$ cat src/rtl/vec_buf_pkg.sv
// vec_buf_pkg: shared bank select type and chunk geometry helpers for vec_chunk_buffer
package vec_buf_pkg;
  typedef logic bank_sel_t;
  function automatic int chunk_count(input int vec_length, input int working_regs);
    return vec_length / working_regs;
  endfunction
  function automatic int ptr_width(input int vec_length, input int working_regs);
    return (vec_length / working_regs > 1) ? $clog2(vec_length / working_regs) : 1;
  endfunction
endpackage

$ cat src/rtl/vec_bank.sv
// vec_bank: one vector storage bank, element-wise write, combinational chunk read
module vec_bank
  import vec_buf_pkg::*;
#(
  parameter int VecLength   = 16,
  parameter int WorkingRegs = 4,
  parameter int NBits       = 8,
  localparam int IdxW = (VecLength > 1) ? $clog2(VecLength) : 1,
  localparam int PtrW = ptr_width(VecLength, WorkingRegs)
) (
  input  logic                                   clk_in,
  input  logic                                   rst_in,
  input  logic                                   wr_en,
  input  logic [IdxW-1:0]                        wr_idx,
  input  logic signed [NBits-1:0]                wr_data,
  input  logic [PtrW-1:0]                        rd_ptr,
  output logic signed [WorkingRegs-1:0][NBits-1:0] rd_chunk
);
  logic [VecLength-1:0][NBits-1:0] mem;
  logic [IdxW-1:0] base;
  always_ff @(posedge clk_in or posedge rst_in)
    if (rst_in) mem <= '0;
    else if (wr_en) mem[wr_idx] <= wr_data;
  assign base = IdxW'(rd_ptr) * IdxW'(WorkingRegs);
  assign rd_chunk = mem[base +: WorkingRegs];
endmodule

$ cat src/rtl/vec_chunk_buffer.sv
// vec_chunk_buffer: ping-pong vector buffer serving stored vectors one chunk at a time
// Optional sticky overflow flag and assertion enabled by VEC_CHUNK_BUFFER_OVERFLOW_FLAG_EN.
module vec_chunk_buffer
  import vec_buf_pkg::*;
#(
  parameter int VecLength   = 16,
  parameter int WorkingRegs = 4,
  parameter int NBits       = 8
) (
  input  logic                                     clk_in,
  input  logic                                     rst_in,
  input  logic                                     wr_valid,
  input  logic signed [NBits-1:0]                  wr_data,
  input  logic                                     req_chunk_in,
  input  logic                                     req_chunk_ptr_rst,
  input  logic                                     rd_release,
  output logic signed [WorkingRegs-1:0][NBits-1:0] out_data,
  output logic                                     out_data_ready,
  output logic                                     wr_overflow
);
  localparam int NChunks = chunk_count(VecLength, WorkingRegs);
  localparam int PtrW    = ptr_width(VecLength, WorkingRegs);
  localparam int IdxW    = (VecLength > 1) ? $clog2(VecLength) : 1;
  if (VecLength % WorkingRegs != 0) begin : g_bad_geom
    $error("VecLength must be a multiple of WorkingRegs");
  end
  bank_sel_t       wr_bank, rd_bank, wr_bank_nx, rd_bank_nx;
  logic [IdxW-1:0] wr_idx, wr_idx_nx;
  logic [PtrW-1:0] rd_ptr, rd_ptr_nx;
  logic [1:0]      full_cnt, full_cnt_nx;
  logic            wr_ok, wr_last, rel;
  logic signed [WorkingRegs-1:0][NBits-1:0] chunk0, chunk1;
  assign wr_ok   = wr_valid && full_cnt != 2'd2;
  assign wr_last = wr_ok && wr_idx == IdxW'(VecLength - 1);
  assign rel     = rd_release && full_cnt != 2'd0;
  always_comb begin
    wr_idx_nx   = wr_last ? '0 : wr_ok ? wr_idx + IdxW'(1) : wr_idx;
    wr_bank_nx  = wr_last ? ~wr_bank : wr_bank;
    rd_bank_nx  = rel ? ~rd_bank : rd_bank;
    rd_ptr_nx   = (rel || req_chunk_ptr_rst) ? '0 :
                  !req_chunk_in ? rd_ptr :
                  rd_ptr == PtrW'(NChunks - 1) ? '0 : rd_ptr + PtrW'(1);
    full_cnt_nx = full_cnt + {1'b0, wr_last} - {1'b0, rel};
  end
  always_ff @(posedge clk_in or posedge rst_in)
    if (rst_in) begin
      wr_bank  <= '0;
      wr_idx   <= '0;
      rd_bank  <= '0;
      rd_ptr   <= '0;
      full_cnt <= '0;
    end else begin
      wr_bank  <= wr_bank_nx;
      wr_idx   <= wr_idx_nx;
      rd_bank  <= rd_bank_nx;
      rd_ptr   <= rd_ptr_nx;
      full_cnt <= full_cnt_nx;
    end
  vec_bank #(.VecLength(VecLength), .WorkingRegs(WorkingRegs), .NBits(NBits)) u_bank0 (
    .clk_in(clk_in), .rst_in(rst_in), .wr_en(wr_ok && wr_bank == 1'b0),
    .wr_idx(wr_idx), .wr_data(wr_data), .rd_ptr(rd_ptr), .rd_chunk(chunk0)
  );
  vec_bank #(.VecLength(VecLength), .WorkingRegs(WorkingRegs), .NBits(NBits)) u_bank1 (
    .clk_in(clk_in), .rst_in(rst_in), .wr_en(wr_ok && wr_bank == 1'b1),
    .wr_idx(wr_idx), .wr_data(wr_data), .rd_ptr(rd_ptr), .rd_chunk(chunk1)
  );
  assign out_data       = rd_bank ? chunk1 : chunk0;
  assign out_data_ready = full_cnt != 2'd0;
`ifdef VEC_CHUNK_BUFFER_OVERFLOW_FLAG_EN
  logic ovf;
  always_ff @(posedge clk_in or posedge rst_in)
    if (rst_in) ovf <= 1'b0;
    else if (wr_valid && full_cnt == 2'd2) ovf <= 1'b1;
  assign wr_overflow = ovf;
`ifndef SYNTHESIS
  ovf_a: assert property (@(posedge clk_in) disable iff (rst_in) !(wr_valid && full_cnt == 2'd2))
    else $warning("vec_chunk_buffer: write dropped, both banks full");
`endif
`else
  assign wr_overflow = 1'b0;
`endif
endmodule

$ cat config.mk
export PLATFORM = ihp-sg13g2
export DESIGN_NAME = vec_chunk_buffer
export DESIGN_NICKNAME = d
export VERILOG_FILES = /design/src/rtl/vec_buf_pkg.sv /design/src/rtl/vec_bank.sv /design/src/rtl/vec_chunk_buffer.sv
export SDC_FILE = /design/constraint.sdc
export NUM_CORES = 1
export LEC_CHECK = 0
export BUFFER_PORTS_ARGS = -buffer_cell sg13g2_buf_2
export CAP_MARGIN = 20
export CORE_ASPECT_RATIO = 1.75
export CORE_UTILIZATION = 61
export DETAILED_ROUTE_END_ITERATION = 12
export GPL_ROUTABILITY_DRIVEN = 0
export PLACE_DENSITY_LB_ADDON = 0.05
export SLEW_MARGIN = 10
export SYNTH_ARGS = -nofsm -noshare
export SYNTH_HDL_FRONTEND = slang
export SYNTH_HIERARCHICAL = 1
export SYNTH_SLANG_ARGS = --single-unit
$ cat constraint.sdc
create_clock -name clk_in -period 4.17 [get_ports clk_in]
set_input_delay 0 -clock clk_in [delete_from_list [all_inputs] [get_ports clk_in]]
set_output_delay 0 -clock clk_in [all_outputs]
set_load 0.1 [all_outputs]
# Word level (Yosys, flattened, before mapping)
# Index checks and enable logic that the tools add are counted.
# totals
wordCells,84
reg_bits,266
# classes
muxes,10
n_bitwise,2
order_cmp,2
n_shift,16
reduce_logical,10
n_addsub,4
n_eq_ne,3
# op_table
cell,n
bitwise mux 128 bit,2
variable part select 16 x 5 -> 4 bit,16
demux 8 bit (select 4 bit),1
two-way mux 32 bit,1
two-way mux 4 bit,2
two-way mux 8 bit,1
logical AND 1 bit,6
two-way mux 2 bit,3
nonzero test 2 bit,3
less-than comparator 4 x 5 -> 1 bit (second input constant),1
adder 4 x 1 -> 4 bit (second input constant),1
== test 4 bit (second input constant),1
greater-or-equal comparator 4 x 1 -> 1 bit (second input constant),1
adder 2 x 1 -> 2 bit,1
adder 2 x 1 -> 2 bit (second input constant),1
== test 2 bit (second input constant),1
!= test 2 bit (second input constant),1
NOT 1 bit,2
subtractor 2 x 1 -> 2 bit,1
logical OR 1 bit,1

# Depth between registers and ports, before layout
# Gate-level depths: netlist of the first run.
# logic_depth
word_depth,5
depth_mapped,7

# Cells and area by module
# Netlist of the first run, hierarchy kept.
# modules_own_cells
mod,area_per_inst_um2,cells_each,n_inst,seq_area_each_um2
vec_bank,10599.7,355,2,6270.6
vec_chunk_buffer,1484.2,81,1,489.9

# Least setup slack after synthesis of the first run
# OpenSTA, ideal clock, no wires.
# synth_timing
path_kind,register -> register
from,register full_cnt[0]
to,register u_bank0/mem[48] (netlist bit)
path_buffers,1
setup_ps,123
t_arrival_ps,1083
path_stages_with_launch,8
period_less_slack_ps,1207
t_required_ps,4047
slack_ps,2963
path_cell_list,dfrbpq_1 > nand2b_2 > nand2_1 > nor2_1 > nand3b_1 > nor2_1 > buf_8 > mux2_2
# synth_between
elab_chain_len,3
# synth_lines
item,line,text
start: declaration,vec_chunk_buffer.sv:30,"logic [1:0] full_cnt, full_cnt_nx;"
start signal: assignment,vec_chunk_buffer.sv:57,full_cnt <= full_cnt_nx;
!= test 2 bit,vec_chunk_buffer.sv:33,assign wr_ok = wr_valid && full_cnt != 2'd2;
logical AND 1 bit,vec_chunk_buffer.sv:33,
logical AND 1 bit,vec_chunk_buffer.sv:60,".clk_in(clk_in), .rst_in(rst_in), .wr_en(wr_ok && wr_bank == 1'b0),"
end signal: indexed assignment,vec_bank.sv:23,else if (wr_en) mem[wr_idx] <= wr_data;
end: declaration,vec_bank.sv:19,logic [VecLength-1:0][NBits-1:0] mem;
# No other way between the ends.
# A chain may end at the register's enable or synchronous reset.

==> flow_summary.ini, run 1 <==
[power]
switching_share_pct = 25.0
pwr-share-seq_pct = 51.2
p_per_area_mw_per_mm2 = 407
power.share.clock_pct = 22.8
p_int_w = 0.00767
p_switching_w = 0.00256
power_frac_comb_pct = 26.0
p_leak_nw = 938
ir_drop_mv = 4.61

[synth]
yosys_warnings = 5
synth_common_cells = dfrbpq_1 (266), mux2_1 (257), mux4_1 (64), buf_1 (37), mux2_2 (32)
syn_avg_cell_area_um2 = 28.7
yosys_most_used_dff = dfrbpq_1
synth_top_area_share_pct = 57.4
synth_most_common_cell = dfrbpq_1
netlist_area_mm2 = 0.0227
synth_nets = 805
synth_seq_cells = 266
synth.area.top_cells = dfrbpq_1 (57%), mux2_1 (21%), mux4_1 (11%), mux2_2 (2.8%), buf_8 (1.9%)
synth_top_cell_by_area = dfrbpq_1
syn_inst = 791
ys_seq_area_share_pct = 57.4
ys_types = 27

[min_path]
min_path_type = input pin to flip-flop

[layout]
stdcell_area_mm2 = 0.0251
drive_gt1_share_pct = 14.8
fin_nets = 928
areaGrowthSynthToFinish_pct = 10.6
diodes = 0

[sta]
period_minus_slack_ns = 2.41
worst_slew_pin_slew_ns = 1.17
setup_viol = 0
drv_fanout = 0
drv_slew = 0
hold_viol_final = 0
setup_ws_ns = 1.76
fin_crit_sh_pct = 57.7
fmax_mhz = 416
grt_setup_unrepaired = no
finClkSkew_ns = 0.00703
holdWs_ns = 0.276
relSlewSlack_pct = 53.4
timing.setup.tns_ns = 0

[worst_setup_path]
startpoint = rd_ptr[1]
path_class = flip-flop to primary output
cp.required_ns = 4.17
worst-endpoint-arrival_ns = 2.41
slowest_stage = buf_1
crit_path_max_fanout = 8
path_buf_inv = 4
r2r_end = u_bank0/mem[7]
cpMostUsedCell = buf_1
cp-endpoint = out_data[20]
reg2reg_slack_ns = 2.12
worst-r2r-cell-count = 6
crit_chain = buf_1 > buf_1 > buf_1 > mux4_1 > mux2_1 > buf_2
slowest_delay_ns = 0.42
cp.depth = 6
endpoint_kind = primary output
cp-start-kind = flip-flop
cp_top_family = buffers and inverters
r2r_start = full_cnt[0]

[placed_design]
dp_hpwl_um = 29400
portBuffers = 46
preCtsSetupSlack_ns = 2.05
dpl_cell_area_mm2 = 0.0228

[route]
drc = 0
routed_wl_um = 39100
num_vias = 6893
drtPass1Iterations = 6
first_iter_violations = 411
drtAntennaViolNets = 0
via_per_inst = 7.50
wl_per_cell_um = 42.6

[global_route]
grt-ovfl-total = 0
grt_max_degree = 9
grt_pass1_vias = 7493
grt_use_metal4_pct = 0.272
antenna_found_initial = 0
metal3_usage_pct = 12.9
grtUsagemetal2_pct = 28.9
grt_pass1_wl_um = 59600
grt_use_total_pct = 10.0
grt.busiest_layer = Metal2

[clock_network]
cts_buffers = 43
cts.sinks = 266
clockBufferDepth = 3
h-tree-depth = 3
cts_setup_buffers = 0
root_buffer = buf_8
clkSlewWorstSetupHoldPaths_ns = 0.03
cts_tree = done
clk_latency_ns = 0.30

[floorplan]
design.core.area_mm2 = 0.0368
die_area_mm2 = 0.0524
ios = 48
start_util_pct = 61.6
die_w_um = 181
tap_cells = 0
dieHeight_um = 290
num_rows = 67

[outcome]
outcome = complete, no violations

[job]
maxCapViolations = 0
layer usage:
layer / routed length [µm] / share of wire (%)
Metal5: 0 / 0
Metal2: 23700 / 61
Metal3: 14500 / 37
Metal4: 890 / 2.3
tightest hold or removal path, stage by stage:
cell and delay (ns):
dlygate4sd3_1 0.34, buf_2 0.09, mux2_1 0.09
cell type report:
cell class / count / area [µm²]
sequential: 266 / 13000
tie: 1 / 7.26
multi-input combinational: 429 / 8520
fill: 1502 / 11700
timing repair buffer: 169 / 1450
clock buffer: 50 / 2070
inverter: 4 / 21.8
worst min-delay path by stage:
stage,startpoint,end,cells past startpoint
2_1_floorplan,req_chunk_in,rd_ptr[0],2
3_3_place_gp,req_chunk_in,rd_ptr[0],3
3_5_place_dp,req_chunk_in,rd_ptr[0],3
4_1_cts,wr_data[2],u_bank0/mem[74],3
5_1_grt,wr_data[2],u_bank0/mem[74],3
6_report,wr_data[2],u_bank0/mem[74],3
power groups by stage:
stage          Sequential, W  Clock, W  Combinational, W
3_5_place_dp         0.00526         0           0.00266
4_1_cts              0.00524   0.00234           0.00268
2_1_floorplan        0.00514         0           0.00223
6_report             0.00524   0.00233           0.00266
3_3_place_gp         0.00520         0           0.00262
5_1_grt              0.00531   0.00243           0.00281
state kept, by name, indices dropped and copies added, names as in the netlist:
register,cells
full_cnt,2
u_bank0/mem,128
wr_bank,1
rd_bank,1
rd_ptr,2
wr_idx,4
u_bank1/mem,128
cells in the final DEF, fill, tap and decap left out:
master and count:
and2_1 2, and3_1 1, and4_1 1, buf_1 107, buf_16 41, buf_2 47, buf_8 9, dfrbpq_1 266
dlygate4sd3_1 15, inv_1 4, mux2_1 257, mux2_2 32, mux4_1 64, nand2_1 4, nand2b_1 9, nand2b_2 1
nand3_1 5, nand3b_1 4, nand4_1 1, nor2_1 21, nor3_1 6, nor3_2 6, nor4_1 2, o21ai_1 2
or2_1 1, tielo 1, xnor2_1 9, xor2_1 1
what timing repair did:
item | 4_1_cts | 5_1_grt
hold buffers | 15 | 0
gates resized for setup | 0 | 0
endpoints found under the hold margin | 39 | 0
per-stage QoR:
step	total power, W	cells	util [%]
6_report	0.0102	919	68.1
5_1_grt	0.0106	919	68.1
4_1_cts	0.0103	919	68.1
3_5_place_dp	0.00792	854	61.8
3_3_place_gp	0.00782	854	61.8
2_1_floorplan	0.00738	791	-
cell families (layout without fill, tap and decap cells):
family	count (synthesis)	after routing	share of synthesized area (%)
muxes	353	353	34.1
DFF	266	266	57.4
buffers and inverters	95	223	4.98
and+or+nand+nor	64	64	2.70
xor gates and xnor gates	10	10	0.640
AOI/OAI and AO/OA	2	2	0.0800
other	1	1	0.0320
Note: power is estimated with default switching activity, not from simulation.
==> inputs of run 2 (changes only) <==
==> constraint.sdc (replaced) <==
create_clock -name clk_in -period 2.3 [get_ports clk_in]
set_input_delay 0 -clock clk_in [delete_from_list [all_inputs] [get_ports clk_in]]
set_output_delay 0 -clock clk_in [all_outputs]
set_load 0.1 [all_outputs]
==> flow_summary.ini, run 2 (synthesis results as in run 1) <==
[worst_setup_path]
r2r_start = full_cnt[0]
worst-r2r-cell-count = 6
cp.required_ns = 2.30
worst-endpoint-arrival_ns = 1.80
r2r_end = u_bank0/mem[41]
reg2reg_slack_ns = 0.61
endpoint_kind = primary output
crit_path_max_fanout = 8
cp-start-kind = flip-flop
path_class = flip-flop to primary output

[floorplan]
dieHeight_um = 290
num_rows = 67
start_util_pct = 61.6
tap_cells = 0
design.core.area_mm2 = 0.0368
die_w_um = 181
die_area_mm2 = 0.0524
ios = 48

[layout]
final_cell_mix = dfrbpq_1 (266), mux2_1 (257), buf_1 (121)
areaGrowthSynthToFinish_pct = 11.5
post-route-util_pct = 68.7
drive_gt1_share_pct = 15.7
largestRegisters = u_bank0/mem: 128 flops, u_bank1/mem: 128 flops, wr_idx: 4 flops
stdcell_area_mm2 = 0.0253
layout_commonest_cell = dfrbpq_1
diodes = 0
fin_nets = 952

[sta]
timing.setup.tns_ns = 0
fin_crit_sh_pct = 78.5
relSlewSlack_pct = 76.6
grt_setup_unrepaired = no
fmax_mhz = 554
period_minus_slack_ns = 1.80
hold_viol_final = 0
finClkSkew_ns = 0.00477
drv_slew = 0
setup_viol = 0
drv_fanout = 0
worst_slew_pin_slew_ns = 0.588

[clock_network]
cts.sinks = 266
root_buffer = buf_8
clockBufferDepth = 3
cts_resized = 0
cts_buffers = 43
clk_latency_ns = 0.30
clkSlewWorstSetupHoldPaths_ns = 0.03
h-tree-depth = 3
cts_tree = done

[route]
num_vias = 7144
via_per_inst = 7.58
routed_wl_um = 40100
wl_per_cell_um = 42.5
first_iter_violations = 317
wl_metal3_um = 15400
drtAntennaViolNets = 0
drtPass1Iterations = 4
wl_metal4_um = 878
wl_metal2_um = 23900
drc = 0

[global_route]
antenna_found_initial = 0
grt_max_degree = 9
grt_use_total_pct = 10.2
grt_pass1_wl_um = 61000
grt_pass1_vias = 7784
grt-ovfl-total = 0

[min_path]
whs_path_depth = 4
min_to = rd_ptr[0]
min_path_type = input pin to flip-flop
hold_start = req_chunk_in

[power]
p_leak_nw = 934
p_per_area_mw_per_mm2 = 735
ir_drop_mv = 8.09

[placed_design]
dp_hpwl_um = 29900
portBuffers = 46
dpl_cell_area_mm2 = 0.0230

[outcome]
outcome = complete, no violations

[job]
maxCapViolations = 0
-- run 2: critical path, cell delays in order, from the launching register on --
cell and delay [ns]:
dfrbpq_1 0.35, buf_1 0.35, buf_1 0.26, mux4_1 0.18, mux2_1 0.15, buf_2 0.21
-- run 2: worst max-delay path by stage --
stage                                  end  depth (start not counted)   startpoint
after floorplan             u_bank0/mem[0]                          1       rst_in
after global placement     u_bank0/mem[44]                          6  full_cnt[0]
after detailed placement  u_bank0/mem[114]                          6  full_cnt[0]
after CTS                     out_data[18]                          5    rd_ptr[0]
after global routing          out_data[18]                          5    rd_ptr[0]
final                         out_data[18]                          5    rd_ptr[0]
-- run 2: power breakdown --
group | internal, W | switching (W)
clock network | 0.00287 | 0.00138
registers | 0.00883 | 0.000684
logic | 0.00220 | 0.00264
-- run 2: stage by stage --
step | power [W] | setup slack (ns) | hold slack (ns) | cells
global placement | 0.0142 | 0.643 | 0.186 | 878
floorplan | 0.0133 | 0.971 | 0.114 | 791
CTS | 0.0186 | 0.460 | 0.245 | 943
global route | 0.0192 | 0.367 | 0.253 | 943
finish | 0.0186 | 0.495 | 0.269 | 943
detailed placement | 0.0144 | 0.614 | 0.197 | 878
-- run 2: routing by layer --
layer   share of wire (%)  vias to the layer above  global-route usage (%)
Metal4                2.2                        0                       0
Metal3                 38                      119                    13.7
Metal1                  -                     3470                       -
Metal2                 59                     3555                    28.9
Metal5                  0                        -                       0
-- run 2: layout make-up --
| type | instances | area, µm² |
|---|---|---|
| inverter | 4 | 25.4 |
| fill | 1487 | 11500 |
| tie | 1 | 7.26 |
| sequential | 266 | 13000 |
| multi-input combinational | 429 | 8520 |
| timing repair buffer | 193 | 1640 |
| clock buffer | 50 | 2070 |
-- run 2: repair_timing --
item,in CTS,in global routing
endpoints found under the hold margin,48,0
setup buffers,0,0
hold buffers,15,0
==> inputs of run 3 (changes only) <==
==> constraint.sdc (replaced) <==
create_clock -name clk_in -period 1.86 [get_ports clk_in]
set_input_delay 0 -clock clk_in [delete_from_list [all_inputs] [get_ports clk_in]]
set_output_delay 0 -clock clk_in [all_outputs]
set_load 0.1 [all_outputs]
==> flow_summary.ini, run 3 (synthesis results as in run 1) <==
[outcome]
outcome = complete, no violations

[global_route]
antenna_found_initial = 0
grt_max_degree = 9
grt-ovfl-total = 0
grt_use_total_pct = 10.4
grt_use_metal4_pct = 0.357
metal3_usage_pct = 13.6
grt_pass1_vias = 7767
grt_pass1_wl_um = 62000
grtUsagemetal2_pct = 29.7
grt.busiest_layer = Metal2

[worst_setup_path]
endpoint_kind = primary output
r2r_start = full_cnt[0]
worst-endpoint-arrival_ns = 1.75
startpoint = rd_ptr[1]
r2r_end = u_bank0/mem[82]
cp-start-kind = flip-flop
reg2reg_slack_ns = 0.24
cp.required_ns = 1.86
path_class = flip-flop to primary output
crit_path_max_fanout = 7
worst-r2r-cell-count = 7

[layout]
largestRegisters = u_bank0/mem: 128 flops, u_bank1/mem: 128 flops, wr_idx: 4 flops
final_cell_mix = dfrbpq_1 (266), mux2_1 (257), buf_1 (117)
areaGrowthSynthToFinish_pct = 12.3
layout_commonest_cell = dfrbpq_1
diodes = 0
fin_nets = 967
drive_gt1_share_pct = 17.3

[clock_network]
clk_latency_ns = 0.29
clkSlewWorstSetupHoldPaths_ns = 0.03
cts.sinks = 266
root_buffer = buf_8
cts_tree = done
clockBufferDepth = 3
h-tree-depth = 3
cts_resized = 0
cts_buffers = 43

[route]
first_iter_violations = 424
wl_metal2_um = 24800
routed_wl_um = 40900
drtPass1Iterations = 4
wl_per_cell_um = 42.7
wl_metal4_um = 884
num_vias = 7152
wl_metal3_um = 15200
drc = 0
drtAntennaViolNets = 0
via_per_inst = 7.47

[floorplan]
die_w_um = 181
design.core.area_mm2 = 0.0368
start_util_pct = 61.6
dieHeight_um = 290
num_rows = 67
tap_cells = 0
die_area_mm2 = 0.0524
ios = 48

[sta]
fin_crit_sh_pct = 93.9
worst_slew_pin_slew_ns = 0.413
drv_fanout = 0
finClkSkew_ns = 0.00487
grt_setup_unrepaired = no
fmax_mhz = 573
drv_slew = 0
relSlewSlack_pct = 83.5
period_minus_slack_ns = 1.75
setup_viol = 0
hold_viol_final = 0
timing.setup.tns_ns = 0

[placed_design]
dp_hpwl_um = 30900
portBuffers = 46

[power]
power.share.clock_pct = 22.7
p_switching_w = 0.00584
p_per_area_mw_per_mm2 = 905
power_frac_comb_pct = 26.2
pwr-share-seq_pct = 51.1
switching_share_pct = 25.3
ir_drop_mv = 7.43
p_leak_nw = 920
p_int_w = 0.0172
total_power_w = 0.0231

[min_path]
min_to = u_bank1/mem[58]
hold_start = wr_data[2]
min_path_type = input pin to flip-flop
whs_path_depth = 3

[job]
maxCapViolations = 0
==> run 3: worst max path at each step <==
stage | to | slack [ns] | depth (start not counted)
after global placement | u_bank0/mem[51] | 0.30 | 7
after detailed placement | u_bank0/mem[25] | 0.24 | 6
after global routing | out_data[18] | 0.02 | 5
final | out_data[18] | 0.11 | 5
after floorplan | u_bank0/mem[0] | 0.53 | 1
after CTS | out_data[18] | 0.09 | 5
==> run 3: repair_timing <==
action / CTS / global route
endpoints found under the hold margin: 37 / 0
hold buffers: 16 / 0
setup buffers: 0 / 0
==> run 3: cell type report <==
type                            instances  area (µm²)
Clock buffer                           50        2070
Multi-Input combinational cell        429        8520
Fill cell                            1494       11400
Inverter                                4        25.4
Timing Repair Buffer                  208        1820
Tie cell                                1        7.26
Sequential cell                       266       13000
==> run 3: metal layers <==
layer,vias to the layer above,part of all wire (%)
Metal3,95,37
Metal4,4,2.2
Metal2,3565,61
Metal1,3488,-
Metal5,-,0.046
==> run 3: critical path, cell delays in order, from the launching register on <==
cell	delay, ns
dfrbpq_1	0.33
buf_8	0.16
buf_1	0.25
mux4_1	0.33
mux2_1	0.16
buf_2	0.21
==> run 3: power groups by stage <==
stage / logic (W) / clock network, W / registers [W]
floorplan: 0.00501 / 0 / 0.0115
global placement: 0.00590 / 0 / 0.0117
detailed placement: 0.00601 / 0 / 0.0118
CTS: 0.00608 / 0.00526 / 0.0118
global route: 0.00637 / 0.00543 / 0.0119
finish: 0.00604 / 0.00523 / 0.0118
==> run 3: metrics by stage <==
step | hold WS, ns | setup slack, ns | instances | cell area, µm² | utilization, %
floorplan | 0.114 | 0.531 | 791 | 22700 | -
global placement | 0.199 | 0.298 | 892 | 23100 | 62.8
detailed placement | 0.207 | 0.241 | 892 | 23100 | 62.8
CTS | 0.268 | 0.0939 | 958 | 25500 | 69.1
global route | 0.284 | 0.0175 | 958 | 25500 | 69.1
finish | 0.301 | 0.114 | 958 | 25500 | 69.1
